**src/rtl/mul_err_sweep_pkg.sv**
```systemverilog
// Shared definitions for the approximate-multiplier error sweep: the sweep
// FSM state type, default operand/product widths and the derived widths of
// the pair index and the statistics accumulators.
package mul_err_sweep_pkg;

    localparam int AW_DEF = 6;
    localparam int BW_DEF = 6;
    localparam int PW_DEF = AW_DEF + BW_DEF;

    typedef enum logic [1:0] {
        ST_IDLE  = 2'd0,
        ST_RUN   = 2'd1,
        ST_DRAIN = 2'd2,
        ST_DONE  = 2'd3
    } state_t;

    // Pair index {A,B}; one bit per operand bit.
    function automatic int idx_w(input int aw, input int bw);
        return aw + bw;
    endfunction

    // Error counter must hold 2^(AW+BW) itself, hence one extra bit.
    function automatic int cnt_w(input int aw, input int bw);
        return aw + bw + 1;
    endfunction

    // Sum of up to 2^(AW+BW) errors, each below 2^PW.
    function automatic int sum_w(input int pw, input int aw, input int bw);
        return pw + aw + bw;
    endfunction

endpackage

```
**src/rtl/mul_err_acc.sv**
```systemverilog
// Compare/accumulate datapath: stage 1 registers the absolute error of the
// current pair, the following edge folds it into the running statistics.
module mul_err_acc
    import mul_err_sweep_pkg::*;
#(
    parameter int AW = AW_DEF,
    parameter int BW = BW_DEF,
    parameter int PW = PW_DEF
) (
    input  logic                          clk,
    input  logic                          rst_n,
    input  logic [AW-1:0]                 i_a,
    input  logic [BW-1:0]                 i_b,
    input  logic [PW-1:0]                 i_p,
    input  logic                          i_vld,
    input  logic                          i_flush,
    input  logic                          i_clear,
    output logic [cnt_w(AW, BW)-1:0]      o_err_cnt,
    output logic [PW-1:0]                 o_max_err,
    output logic [sum_w(PW, AW, BW)-1:0]  o_sum_err,
    output logic [AW-1:0]                 o_first_a,
    output logic [BW-1:0]                 o_first_b,
    output logic                          o_first_vld
);

    localparam int CW = cnt_w(AW, BW);
    localparam int SW = sum_w(PW, AW, BW);

    logic [PW-1:0]        w_exact;
    logic signed [PW:0]   w_diff;
    logic [PW-1:0]        w_abs;

    logic                 r_s1_vld;
    logic [PW-1:0]        r_s1_err;
    logic [AW-1:0]        r_s1_a;
    logic [BW-1:0]        r_s1_b;

    logic [CW-1:0]        r_err_cnt;
    logic [PW-1:0]        r_max_err;
    logic [SW-1:0]        r_sum_err;
    logic [AW-1:0]        r_first_a;
    logic [BW-1:0]        r_first_b;
    logic                 r_first_vld;

    // Exact reference product and the magnitude of the signed difference.
    assign w_exact = PW'(i_a) * PW'(i_b);
    assign w_diff  = $signed({1'b0, i_p}) - $signed({1'b0, w_exact});
    assign w_abs   = w_diff[PW] ? PW'(-w_diff) : w_diff[PW-1:0];

    // Stage 1: capture the error of the pair presented this cycle.
    always_ff @(posedge clk or negedge rst_n) begin
        // NOTE: sequential state always uses non-blocking assignments so every
        // register samples pre-edge values regardless of statement order.
        if (!rst_n) begin
            r_s1_vld <= 1'b0;
            r_s1_err <= '0;
            r_s1_a   <= '0;
            r_s1_b   <= '0;
        end else begin
            r_s1_vld <= i_vld && !i_flush;
            r_s1_err <= w_abs;
            r_s1_a   <= i_a;
            r_s1_b   <= i_b;
        end
    end

    // Statistics: cleared on an accepted start, updated from a live stage 1.
    always_ff @(posedge clk or negedge rst_n) begin
        if (!rst_n) begin
            r_err_cnt   <= '0;
            r_max_err   <= '0;
            r_sum_err   <= '0;
            r_first_a   <= '0;
            r_first_b   <= '0;
            r_first_vld <= 1'b0;
        end else if (i_clear) begin
            r_err_cnt   <= '0;
            r_max_err   <= '0;
            r_sum_err   <= '0;
            r_first_a   <= '0;
            r_first_b   <= '0;
            r_first_vld <= 1'b0;
        end else if (r_s1_vld && !i_flush) begin
            r_err_cnt <= r_err_cnt + CW'(r_s1_err != '0);
            r_sum_err <= r_sum_err + SW'(r_s1_err);
            if (r_s1_err > r_max_err) begin
                r_max_err <= r_s1_err;
            end
            if (r_s1_err != '0 && !r_first_vld) begin
                r_first_a   <= r_s1_a;
                r_first_b   <= r_s1_b;
                r_first_vld <= 1'b1;
            end
        end
    end

    assign o_err_cnt   = r_err_cnt;
    assign o_max_err   = r_max_err;
    assign o_sum_err   = r_sum_err;
    assign o_first_a   = r_first_a;
    assign o_first_b   = r_first_b;
    assign o_first_vld = r_first_vld;

endmodule

```
**src/rtl/mul_err_sweep.sv**
```systemverilog
// Exhaustive error sweep of an external approximate multiplier: walks every
// {A,B} operand pair once, in ascending order, and gathers error statistics.
module mul_err_sweep
    import mul_err_sweep_pkg::*;
#(
    parameter int AW = AW_DEF,
    parameter int BW = BW_DEF,
    parameter int PW = AW + BW
) (
    input  logic                          clk,
    input  logic                          rst_n,
    input  logic                          start,
    input  logic                          abort,
    output logic                          busy,
    output logic                          done,
    output logic [AW-1:0]                 mul_a,
    output logic [BW-1:0]                 mul_b,
    input  logic [PW-1:0]                 mul_p,
    output logic [cnt_w(AW, BW)-1:0]      err_cnt,
    output logic [PW-1:0]                 max_err,
    output logic [sum_w(PW, AW, BW)-1:0]  sum_err,
    output logic [AW-1:0]                 first_a,
    output logic [BW-1:0]                 first_b,
    output logic                          first_vld
);

    localparam int IW = idx_w(AW, BW);

    state_t          r_state;
    state_t          w_state_nxt;
    logic [IW-1:0]   r_idx;
    logic            r_busy;
    logic            r_done;

    logic            w_start_acc;
    logic            w_abort;
    logic            w_last;
    logic            w_s1_load;

    assign w_start_acc = start && (r_state == ST_IDLE || r_state == ST_DONE);
    assign w_abort     = abort && (r_state == ST_RUN || r_state == ST_DRAIN);
    assign w_last      = &r_idx;
    // Only RUN presents new pairs; DRAIN merely lets stage 1 retire.
    assign w_s1_load   = (r_state == ST_RUN) && !w_abort;

    // Next-state decode; abort has priority over every other transition.
    always_comb begin
        // NOTE: default first so every path assigns the variable and no latch
        // is inferred.
        w_state_nxt = r_state;
        case (r_state)
            ST_IDLE:  if (w_start_acc) w_state_nxt = ST_RUN;
            ST_RUN:   if (w_abort)     w_state_nxt = ST_IDLE;
                      else if (w_last) w_state_nxt = ST_DRAIN;
            ST_DRAIN: if (w_abort)     w_state_nxt = ST_IDLE;
                      else             w_state_nxt = ST_DONE;
            ST_DONE:  if (w_start_acc) w_state_nxt = ST_RUN;
            default:                   w_state_nxt = ST_IDLE;
        endcase
    end

    // State register plus registered busy/done flags decoded from next state.
    always_ff @(posedge clk or negedge rst_n) begin
        if (!rst_n) begin
            r_state <= ST_IDLE;
            r_busy  <= 1'b0;
            r_done  <= 1'b0;
        end else begin
            r_state <= w_state_nxt;
            r_busy  <= (w_state_nxt == ST_RUN) || (w_state_nxt == ST_DRAIN);
            r_done  <= (w_state_nxt == ST_DONE);
        end
    end

    // Pair index: loaded with 0 on start, steps once per RUN cycle, no wrap.
    always_ff @(posedge clk or negedge rst_n) begin
        if (!rst_n) begin
            r_idx <= '0;
        end else if (w_start_acc) begin
            r_idx <= '0;
        end else if (w_s1_load && !w_last) begin
            r_idx <= r_idx + 1'b1;
        end
    end

    assign mul_a = r_idx[IW-1:BW];
    assign mul_b = r_idx[BW-1:0];
    assign busy  = r_busy;
    assign done  = r_done;

    mul_err_acc #(
        .AW (AW),
        .BW (BW),
        .PW (PW)
    ) u_acc (
        .clk         (clk),
        .rst_n       (rst_n),
        .i_a         (mul_a),
        .i_b         (mul_b),
        .i_p         (mul_p),
        .i_vld       (w_s1_load),
        .i_flush     (w_abort),
        .i_clear     (w_start_acc),
        .o_err_cnt   (err_cnt),
        .o_max_err   (max_err),
        .o_sum_err   (sum_err),
        .o_first_a   (first_a),
        .o_first_b   (first_b),
        .o_first_vld (first_vld)
    );

endmodule
```
**config.mk**
```make
export PLATFORM = ihp-sg13g2
export DESIGN_NAME = mul_err_sweep
export DESIGN_NICKNAME = d
export VERILOG_FILES = /design/src/rtl/mul_err_sweep_pkg.sv /design/src/rtl/mul_err_acc.sv /design/src/rtl/mul_err_sweep.sv
export SDC_FILE = /design/constraint.sdc
export NUM_CORES = 1
export LEC_CHECK = 0
export BUFFER_PORTS_ARGS = -buffer_cell sg13g2_buf_2
export CELL_PAD_IN_SITES_DETAIL_PLACEMENT = 1
export CELL_PAD_IN_SITES_GLOBAL_PLACEMENT = 1
export CORE_MARGIN = 25
export CORE_UTILIZATION = 52
export CTS_BUF_LIST = sg13g2_buf_8
export CTS_CLUSTER_DIAMETER = 200
export DETAILED_ROUTE_END_ITERATION = 6
export GPL_TIMING_DRIVEN = 1
export PLACE_DENSITY_LB_ADDON = 0.25
export SYNTH_ARGS = -nofsm -noshare
export SYNTH_HDL_FRONTEND = slang
export SYNTH_SLANG_ARGS = --single-unit
```
**constraint.sdc**
```tcl
create_clock -name clk -period 3.8 [get_ports clk]
set_input_delay 0 -clock clk [delete_from_list [all_inputs] [get_ports clk]]
set_output_delay 0 -clock clk [all_outputs]
set_load 0.03 [all_outputs]
```
==> out/metrics.cfg, run 1 <==
[run_status]
status = finished with violations
violations = max-fanout violations

[worst_setup_path]
critPathLaunchType = flop
crit_fanout = 8
crit_chain = buf_1, nand2_1, xnor2_1, xnor2_1, xnor2_1, a21oi_1, a221oi_1, or3_1, a22oi_1, o21ai_1, o21ai_1, a21oi_1, o21ai_1, a21oi_2, buf_1, mux2_1, xnor2_1
worst-path-buf-inv = 2
worstPathArrival_ns = 3.54
crit_path_max_incr_delay_ns = 0.29
crit_required_ns = 3.91
crit_family = compound AO/OA/AOI/OAI gates
cp_num_cells = 17
reg2reg_depth = 17
path_class = reg2reg
slowest_stage = o21ai_1
crit_path_end_kind = flop
worst_path_most_repeated_cell = xnor2_1

[timing]
setup_viol = 0
drv_fanout = 1
min_period_ns = 3.43
maxSlewViolCount = 0
clock.fmax_mhz = 292
worst-slew-pin-transition_ns = 0.426
min_period_over_period = 0.901
rsz0062_at_grt = no
fin_skew_ns = 0.00633
slew_headroom = 0.830
setup-tns-final_ns = 0
finalHoldViolCount = 0

[synthesis]
synth-compound-area-share = 0.144
yosys-top-cells-area = dfrbpq_1 (35%), xnor2_1 (10%), nor2_1 (6.2%), nand2_1 (5.9%), a21oi_1 (4.3%)
synth_top_area_cell = dfrbpq_1
ys_seq_elements = 103
synth_area_sq_um = 14300
avgSynthCellArea_sq_um = 13.8
synth-xor-area-share = 0.133
synth_comb_area_leader = simple AND/OR/NAND/NOR gates
synth-simple-area-share = 0.274
synth_top_area_frac = 0.354
synth_cell_types = 32
yosys_warnings = 1
syn_inst = 1030
yosys-mux-area-fraction = 0.0165
synth_nets = 1046
synthFlopType = dfrbpq_1
synth_seq_area_share = 0.354

[cells_and_area]
mostFrequentLayoutCell = nor2_1
most-common-layout-cells = nor2_1 (121), nand2_1 (115), dfrbpq_1 (103)
layout-drive-gt1-share = 0.101
finalNonFillerCells = 1151
final_cell_area_sq_um = 15300
diodes = 0
nets = 1160
fillCellCount = 1933
syn2layout_area_growth_pct = 7.31

[routing]
vias_per_cell = 6.29
vias = 7236
first_pass_iters = 5
drc = 0
ant_nets = 0
detail_route.wl_per_cell_um = 26.7
drt-metal2-wl_um = 17700
wl_um = 30800
wl_metal3_um = 12200
dr.first_iter.drc_count = 406
metal4WireLength_um = 922

[pwr]
p_leak_nw = 670
power_frac_comb = 0.195
power.density_nw_per_um2 = 187
clkPwrFrac = 0.211
p_sw_mw = 0.706
seqPwrFrac = 0.594
power.internal_mw = 2.16
peakVddDrop_v = 0.00346
netSwitchingFraction = 0.246

[placement]
dpl_cell_area_sq_um = 14800
dp_hpwl_um = 24500
place_congestion = 0.492
dp_cells = 1121
placement.io_buffers = 91

[grt]
grt_pass1_wl_um = 48200
grt_use_total = 0.0887
antenna_found_initial = 0
gr-total-overflow = 0
grt_pass1_vias = 7286
grt_max_degree = 17

[clocking]
numCtsBuffers = 17
htreeDepth = 4
cts_root_buf = buf_8
clock_path_buffers = 2
cts.sinks = 103
cts_resized = 0
clock_latency_ns = 0.23
clkTransAtPathRegs_ns = 0.03
cts_tree = done

[die]
rows = 43
core_sq_um = 26800
dieArea_sq_um = 46500
taps = 0
die_y_um = 216
die_w_um = 216
initial_core_util = 0.531
boundaryPins = 92

[job]
drv_cap = 0

[min_path]
hold_depth = 3
hp-class = in2reg

==> power groups by stage <==
stage	sequential (mW)	clock, mW	combinational (mW)
CTS	1.70	0.613	0.565
floorplan	1.77	0	0.315
detailed placement	1.71	0	0.557
global placement	1.71	0	0.543
global route	1.71	0.650	0.616
finish	1.70	0.605	0.558
==> tightest hold or removal path, delay by kind of cell <==
kind	cells	cell delay, ns
and+or+nand+nor	2	0.16
buffers and inverters	1	0.07
==> area by class of cell <==
class / instances / area (sq um) / area share
clock buffers: 17 / 401 / 0.0262
clock inverters: 9 / 49.0 / 0.00320
flip-flops and latches: 103 / 5050 / 0.330
repair buffers: 167 / 1410 / 0.0919
multi-input cells: 800 / 8090 / 0.529
inverters: 55 / 299 / 0.0196
==> layer usage <==
metal   vias to the layer above  GRT usage  share of wire
Metal5                        -          0              0
Metal4                        0    0.00164          0.030
Metal3                      144      0.122           0.39
Metal2                     3322      0.245           0.58
Metal1                     3770          -              -
==> metrics by stage <==
step                total power, mW  hold slack [ns]  setup slack [ns]   util
finish                         2.86           0.0254             0.375  0.570
global route                   2.98           0.0180            0.0161  0.570
CTS                            2.88           0.0119             0.355  0.569
detailed placement             2.27            0.202             0.381  0.551
global placement               2.26            0.191             0.538  0.551
floorplan                      2.09           0.0856              1.06      -
==> synthesized netlist by cell type, types with 15 or more instances <==
cell type	count
xnor2_1	101
nand2b_1	31
nor2b_1	18
inv_1	55
and2_1	31
nor3_1	29
a221oi_1	22
a21o_1	17
a22oi_1	27
or2_1	23
o21ai_1	65
a21oi_1	67
buf_1	36
nand4_1	17
nand2_1	115
xor2_1	30
buf_2	15
dfrbpq_1	103
nand3_1	27
nor2_1	121
==> path summary, 6_finish.rpt <==
path | startpoint | endpoint | slack (ns)
hold reg to reg | r_idx[4] | u_acc.r_s1_b[4] | 0.28
setup reg to reg | r_idx[8] | u_acc.r_s1_err[4] | 0.37
max in group asynchronous | rst_n | u_acc.o_max_err[4] | 2.50
setup / recovery | r_idx[8] | u_acc.r_s1_err[4] | 0.37
hold / removal | start | done | 0.03
min in group asynchronous | rst_n | u_acc.r_s1_a[0] | 0.33
==> sequential cells by signal (all words and copies together), names as in the netlist <==
signal and count:
busy 1, u_acc.o_first_vld 1, u_acc.r_s1_vld 1, u_acc.r_s1_a 6, u_acc.o_first_b 6, r_state 2
u_acc.r_s1_b 6, u_acc.o_first_a 6, u_acc.o_err_cnt 13, u_acc.o_max_err 12, u_acc.r_s1_err 12, done 1
r_idx 12, u_acc.o_sum_err 24
==> repair_timing <==
item,CTS,global route
setup buffers,0,2
hold endpoints to repair,2,0
hold buffers,2,0
setup endpoints to repair,0,1
==> cells by family (layout without fill, tap and decap cells) <==
kind of cell	count (synthesis)	count (layout)
and+or+nand+nor	456	456
AOI/OAI and AO/OA	200	200
buffers and inverters	127	248
xor gates and xnor gates	131	131
DFF	103	103
muxes	13	13
(Power assumes the default switching activity.)
==> inputs of run 2 (changes only) <==
==> constraint.sdc (replaced) <==
create_clock -name clk -period 3.8 [get_ports clk]
set_input_delay 0.38 -clock clk [delete_from_list [all_inputs] [get_ports clk]]
set_output_delay 0.38 -clock clk [all_outputs]
set_load 0.03 [all_outputs]
==> out/metrics.cfg, run 2 (synthesized netlist as in run 1, its figures left out) <==
[run_status]
status = finished with violations
violations = max-fanout violations

[clocking]
cts_setup_buffers = 0  ; unchanged
htreeDepth = 4  ; unchanged
cts.sinks = 103  ; unchanged
numCtsBuffers = 17  ; unchanged
clkTransAtPathRegs_ns = 0.03  ; about the same
cts_root_buf = buf_8
cts_resized = 0  ; unchanged
clock_latency_ns = 0.23  ; about the same
ctsHoldBuffers = 0  ; -2
clock_path_buffers = 2  ; unchanged
cts_tree = done

[routing]
drc = 0  ; unchanged
vias = 7235  ; -0.014%
dr.first_iter.drc_count = 370  ; -8.9%
wl_um = 30800  ; unchanged
ant_nets = 0  ; unchanged
first_pass_iters = 5  ; unchanged
vias_per_cell = 6.30  ; +0.16%
detail_route.wl_per_cell_um = 26.8  ; +0.17%

[worst_setup_path]
path_class = reg2reg
worst-path-buf-inv = 3  ; +1
r2r_slack_ns = 0.37  ; about the same
crit_path_max_incr_delay_ns = 0.35  ; +0.06 ns
crit_fanout = 8  ; unchanged
worstPathArrival_ns = 3.53  ; about the same
cp_num_cells = 18  ; +1
crit_chain = buf_4, buf_1, or2_1, a21oi_1, or4_1, a22oi_1, or2_1, a221oi_1, or3_1, a22oi_1, o21ai_1, o21ai_1, a21oi_1, o21ai_1, a21oi_2, buf_1, mux2_1, xnor2_1
worst_path_most_repeated_cell = o21ai_1
reg2reg_depth = 18  ; +1
crit_required_ns = 3.90  ; about the same
crit_family = compound AO/OA/AOI/OAI gates
critPathLaunchType = flop
slowest_stage = a22oi_1
crit_path_end_kind = flop

[min_path]
hp-class = reg2reg
hold_depth = 0  ; -3

[grt]
grt_pass1_wl_um = 48100  ; -0.22%
antenna_found_initial = 0  ; unchanged
grt_max_degree = 17  ; unchanged
grt_use_total = 0.0885  ; -0.000190
gr-total-overflow = 0  ; unchanged
grt_pass1_vias = 7272  ; -0.19%

[timing]
drv_fanout = 1  ; unchanged
slew_headroom = 0.829  ; about the same
maxSlewViolCount = 0  ; unchanged
min_period_ns = 3.43  ; +0.00541 ns
min_period_over_period = 0.903  ; +0.00142
rsz0062_at_grt = no
fin_skew_ns = 0.00614  ; -0.000184 ns
finalHoldViolCount = 0  ; unchanged
setup-tns-final_ns = 0  ; unchanged
worst-slew-pin-transition_ns = 0.428  ; +0.00132 ns
setup_viol = 0  ; unchanged
clock.fmax_mhz = 291  ; -0.16%

[die]
die_y_um = 216  ; unchanged
rows = 43  ; unchanged
taps = 0  ; unchanged
core_sq_um = 26800  ; unchanged
dieArea_sq_um = 46500  ; unchanged
initial_core_util = 0.531  ; unchanged
boundaryPins = 92  ; unchanged
die_w_um = 216  ; unchanged

[cells_and_area]
fillCellCount = 1935  ; +0.10%
largest_register_ff_count = 24  ; unchanged
mostFrequentLayoutCell = nor2_1
syn2layout_area_growth_pct = 7.08
finalNonFillerCells = 1149  ; -0.17%
diodes = 0  ; unchanged
most-common-layout-cells = nor2_1 (121), nand2_1 (115), dfrbpq_1 (103)
layout-drive-gt1-share = 0.101  ; +0.000175
nets = 1158  ; -0.17%

[pwr]
p_leak_nw = 672  ; +0.23%
power.density_nw_per_um2 = 187  ; +0.11%
peakVddDrop_v = 0.00346  ; about the same

[placement]
place_congestion = 0.492  ; unchanged
placement.io_buffers = 91  ; unchanged
dp_hpwl_um = 24500  ; unchanged
dp_cells = 1121  ; unchanged

[job]
drv_cap = 0  ; unchanged

[run 2: cell count changes in the layout (fill, tap and decap cells not counted), sizes merged]
cell,delta
dlygate4sd3,-2
[run 2: per-layer routing]
metal | wire [um] | up-vias | global-route usage
Metal5 | 0 | - | 0
Metal4 | 820 | 0 | 0.00164
Metal3 | 12100 | 122 | 0.122
Metal2 | 17800 | 3347 | 0.245
Metal1 | - | 3766 | -
[run 2: power by group]
| part | internal (mW) | switching, mW |
|---|---|---|
| clock network | 0.333 | 0.268 |
| registers | 1.62 | 0.0862 |
| logic | 0.207 | 0.349 |
[run 2: per-stage QoR]
step / power, mW / worst slack [ns] / hold slack (ns) / util / area [sq um]
2_1_floorplan: 2.09 / 1.06 / 0.269 / - / 14300
3_3_place_gp: 2.26 / 0.538 / 0.253 / 0.551 / 14800
3_5_place_dp: 2.27 / 0.381 / 0.268 / 0.551 / 14800
4_1_cts: 2.88 / 0.355 / 0.278 / 0.568 / 15200
5_1_grt: 2.98 / 0.0161 / 0.300 / 0.569 / 15300
6_report: 2.86 / 0.369 / 0.278 / 0.569 / 15300
[run 2: worst paths after layout]
kind	start	to
worst max-delay path	r_idx[1]	u_acc.r_s1_err[4]
worst min-delay path	r_idx[4]	u_acc.r_s1_b[4]
worst max register to register	r_idx[1]	u_acc.r_s1_err[4]
worst min register to register	r_idx[4]	u_acc.r_s1_b[4]
max in group asynchronous	rst_n	u_acc.o_max_err[4]
min in group asynchronous	rst_n	u_acc.r_s1_a[0]
[run 2: cell type report]
class	count	area (sq um)	share of cell area
flip-flops and latches	103	5050	0.331
repair buffers	165	1370	0.0900
multi-input cells	800	8090	0.530
clock buffers	17	401	0.0263
inverters	55	299	0.0196
clock inverters	9	49.0	0.00321
==> inputs of run 3 (changes only) <==
--- a/config.mk
+++ b/config.mk
@@ -5,11 +5,12 @@
 export SDC_FILE = /design/constraint.sdc
 export NUM_CORES = 1
 export LEC_CHECK = 0
+export ABC_AREA = 1
 export BUFFER_PORTS_ARGS = -buffer_cell sg13g2_buf_2
 export CELL_PAD_IN_SITES_DETAIL_PLACEMENT = 1
 export CELL_PAD_IN_SITES_GLOBAL_PLACEMENT = 1
 export CORE_MARGIN = 25
-export CORE_UTILIZATION = 52
+export CORE_UTILIZATION = 50
 export CTS_BUF_LIST = sg13g2_buf_8
 export CTS_CLUSTER_DIAMETER = 200
 export DETAILED_ROUTE_END_ITERATION = 6
==> out/metrics.cfg, run 3 <==
[timing]
setup-tns-final_ns = 0  ; unchanged
setup_viol = 0  ; unchanged
clock.fmax_mhz = 354  ; +22%
min_period_ns = 2.82  ; -0.607 ns
fin_skew_ns = 0.00709  ; +0.000946 ns
rsz0062_at_grt = no
worst-slew-pin-transition_ns = 0.359  ; -0.0687 ns
slew_headroom = 0.857  ; +0.0274
maxSlewViolCount = 0  ; unchanged
min_period_over_period = 0.743  ; -0.160
finalHoldViolCount = 0  ; unchanged
drv_fanout = 1  ; unchanged

[cells_and_area]
final_cell_area_sq_um = 13300  ; -13%
layout-drive-gt1-share = 0.148  ; +0.0474
most-common-layout-cells = nand2_1 (180), inv_1 (148), dfrbpq_1 (103)
nets = 1067  ; -7.9%
finalNonFillerCells = 1058  ; -7.9%
mostFrequentLayoutCell = nand2_1
diodes = 0  ; unchanged
fillCellCount = 1722  ; -11%
syn2layout_area_growth_pct = 9.20
largest_register_ff_count = 24  ; unchanged

[clocking]
htreeDepth = 4  ; unchanged
cts_root_buf = buf_8
cts.sinks = 103  ; unchanged
cts_setup_buffers = 0  ; unchanged
cts_tree = done
clock_path_buffers = 2  ; unchanged
ctsHoldBuffers = 0  ; unchanged
clock_latency_ns = 0.23  ; about the same
cts_resized = 0  ; unchanged
numCtsBuffers = 17  ; unchanged
clkTransAtPathRegs_ns = 0.03  ; about the same

[grt]
grt_use_total = 0.0819  ; -0.00662
grt_pass1_vias = 6368  ; -12%
gr-total-overflow = 0  ; unchanged
grt_pass1_wl_um = 41200  ; -14%
antenna_found_initial = 0  ; unchanged
grt_max_degree = 17  ; unchanged

[min_path]
holdPathEnd = u_acc.r_s1_a[1]
hp-class = reg2reg
hp-start = r_idx[7]
hold_depth = 0  ; unchanged

[worst_setup_path]
cp_num_cells = 22  ; +4
crit_required_ns = 3.90  ; about the same
r2r-start = r_idx[5]
worstPathArrival_ns = 2.93  ; -0.60 ns
crit_path_end_kind = flop
slowest_stage = dfrbpq_1
worst-path-buf-inv = 1  ; -2
path_class = reg2reg
crit_family = simple AND/OR/NAND/NOR gates
crit_fanout = 7  ; -1
r2r-end = u_acc.r_s1_err[11]
worst_path_most_repeated_cell = nand2_2
r2r_slack_ns = 0.98  ; +0.61 ns
critPathLaunchType = flop
crit_chain = buf_1, nand2_1, xor2_1, nand2_2, nand2_2, xnor2_1, xor2_1, xnor2_1, nand2_2, nand3_1, nand3_1, nand2_2, nand2_2, nand2_2, nand3_1, nor2b_1, nor2_1, nand2_1, a21oi_1, nand2_1, nand2_2, xnor2_1
crit_path_max_incr_delay_ns = 0.22  ; -0.13 ns
reg2reg_depth = 22  ; +4

[synthesis]
avgSynthCellArea_sq_um = 13.0  ; -6.0%
syn_inst = 937  ; -9.0%
yosys-top-cells-area = dfrbpq_1 (41%), nand2_1 (11%), inv_1 (6.2%), nor2_1 (5.8%), o21ai_1 (4.7%)
synth_top_area_frac = 0.414  ; +0.0599
yosysMostFrequentCell = nand2_1
yosys_warnings = 1  ; unchanged
synth_seq_area_share = 0.414  ; +0.0599
synth_top_area_cell = dfrbpq_1
synthTopCellsByCount = nand2_1 (180), inv_1 (139), dfrbpq_1 (103)
synth_cell_types = 31  ; -3.1%
synth_nets = 953  ; -8.9%
synth_area_sq_um = 12200  ; -14%
synthFlopType = dfrbpq_1
ys_seq_elements = 103  ; unchanged

[placement]
place_congestion = 0.527  ; +7.3%
dp_hpwl_um = 21000  ; -14%
dpl_cell_area_sq_um = 12900  ; -13%
placement.io_buffers = 91  ; unchanged
dp_cells = 1032  ; -7.9%

[run_status]
violations = max-fanout violations
status = finished with violations

[routing]
first_pass_iters = 4  ; -1
ant_nets = 0  ; unchanged
detail_route.wl_per_cell_um = 24.1  ; -10%
wl_um = 25500  ; -17%
dr.first_iter.drc_count = 289  ; -22%
vias = 6045  ; -16%
drc = 0  ; unchanged
vias_per_cell = 5.71  ; -9.3%

[job]
drv_cap = 0  ; unchanged

[pwr]
clkPwrFrac = 0.208  ; -0.003
p_leak_nw = 586  ; -13%
seqPwrFrac = 0.596  ; about the same
power_frac_comb = 0.196  ; about the same
p_sw_mw = 0.726  ; +3.1%
power.internal_mw = 2.16  ; +0.41%
p_total_mw = 2.89  ; +1.1%
power.density_nw_per_um2 = 217  ; +16%
netSwitchingFraction = 0.251  ; +0.00494
peakVddDrop_v = 0.00347  ; +0.39%

[die]
taps = 0  ; unchanged
die_w_um = 206  ; -4.4%
die_y_um = 206  ; -4.4%
initial_core_util = 0.518  ; -0.0127
boundaryPins = 92  ; unchanged
rows = 40  ; -7.0%
dieArea_sq_um = 42500  ; -8.5%
core_sq_um = 23500  ; -12%

==> run 3: kinds of logic after synthesis <==
group | Yosys count | share of synthesized area
AOI/OAI and AO/OA | 110 | 0.0841
xor gates and xnor gates | 55 | 0.0655
buffers and inverters | 176 | 0.0991
DFF | 103 | 0.414
muxes | 1 | 0.00149
and+or+nand+nor | 492 | 0.336
==> run 3: routing by layer <==
| metal | global-route usage | part of all wire | wire [um] | vias up |
|---|---|---|---|---|
| Metal5 | 0 | 0 | 0 | - |
| Metal4 | 0 | 0.018 | 470 | 0 |
| Metal1 | - | - | - | 3230 |
| Metal2 | 0.214 | 0.57 | 14400 | 2738 |
| Metal3 | 0.123 | 0.42 | 10600 | 77 |
==> run 3: power groups by stage <==
stage / logic, mW / registers, mW / clock network [mW]
global placement: 0.556 / 1.73 / 0
detailed placement: 0.572 / 1.74 / 0
global route: 0.634 / 1.74 / 0.650
floorplan: 0.315 / 1.80 / 0
CTS: 0.575 / 1.72 / 0.608
finish: 0.567 / 1.72 / 0.602
==> run 3: through the flow <==
stage	utilization	hold slack [ns]	setup slack [ns]
6_report	0.566	0.238	0.977
5_1_grt	0.566	0.257	0.648
3_5_place_dp	0.547	0.230	0.987
3_3_place_gp	0.547	0.225	1.09
4_1_cts	0.566	0.241	0.969
2_1_floorplan	-	0.267	1.41
==> run 3: area by class of cell <==
class | instances | area (sq um) | share of cell area
multi-input combinational | 658 | 5940 | 0.446
clock inverter | 9 | 49.0 | 0.00368
inverter | 141 | 771 | 0.0579
sequential | 103 | 5050 | 0.379
timing repair buffer | 130 | 1110 | 0.0833
clock buffer | 17 | 401 | 0.0301
==> run 3: how the worst max path moves through the flow <==
stage,from,to,slack (ns)
after floorplan,r_idx[8],u_acc.r_s1_err[11],1.41
after global placement,r_idx[5],u_acc.r_s1_err[11],1.09
after detailed placement,r_idx[5],u_acc.r_s1_err[1],0.99
after CTS,r_idx[5],u_acc.r_s1_err[1],0.97
after global routing,r_idx[5],u_acc.r_s1_err[1],0.65
final,r_idx[5],u_acc.r_s1_err[11],0.98
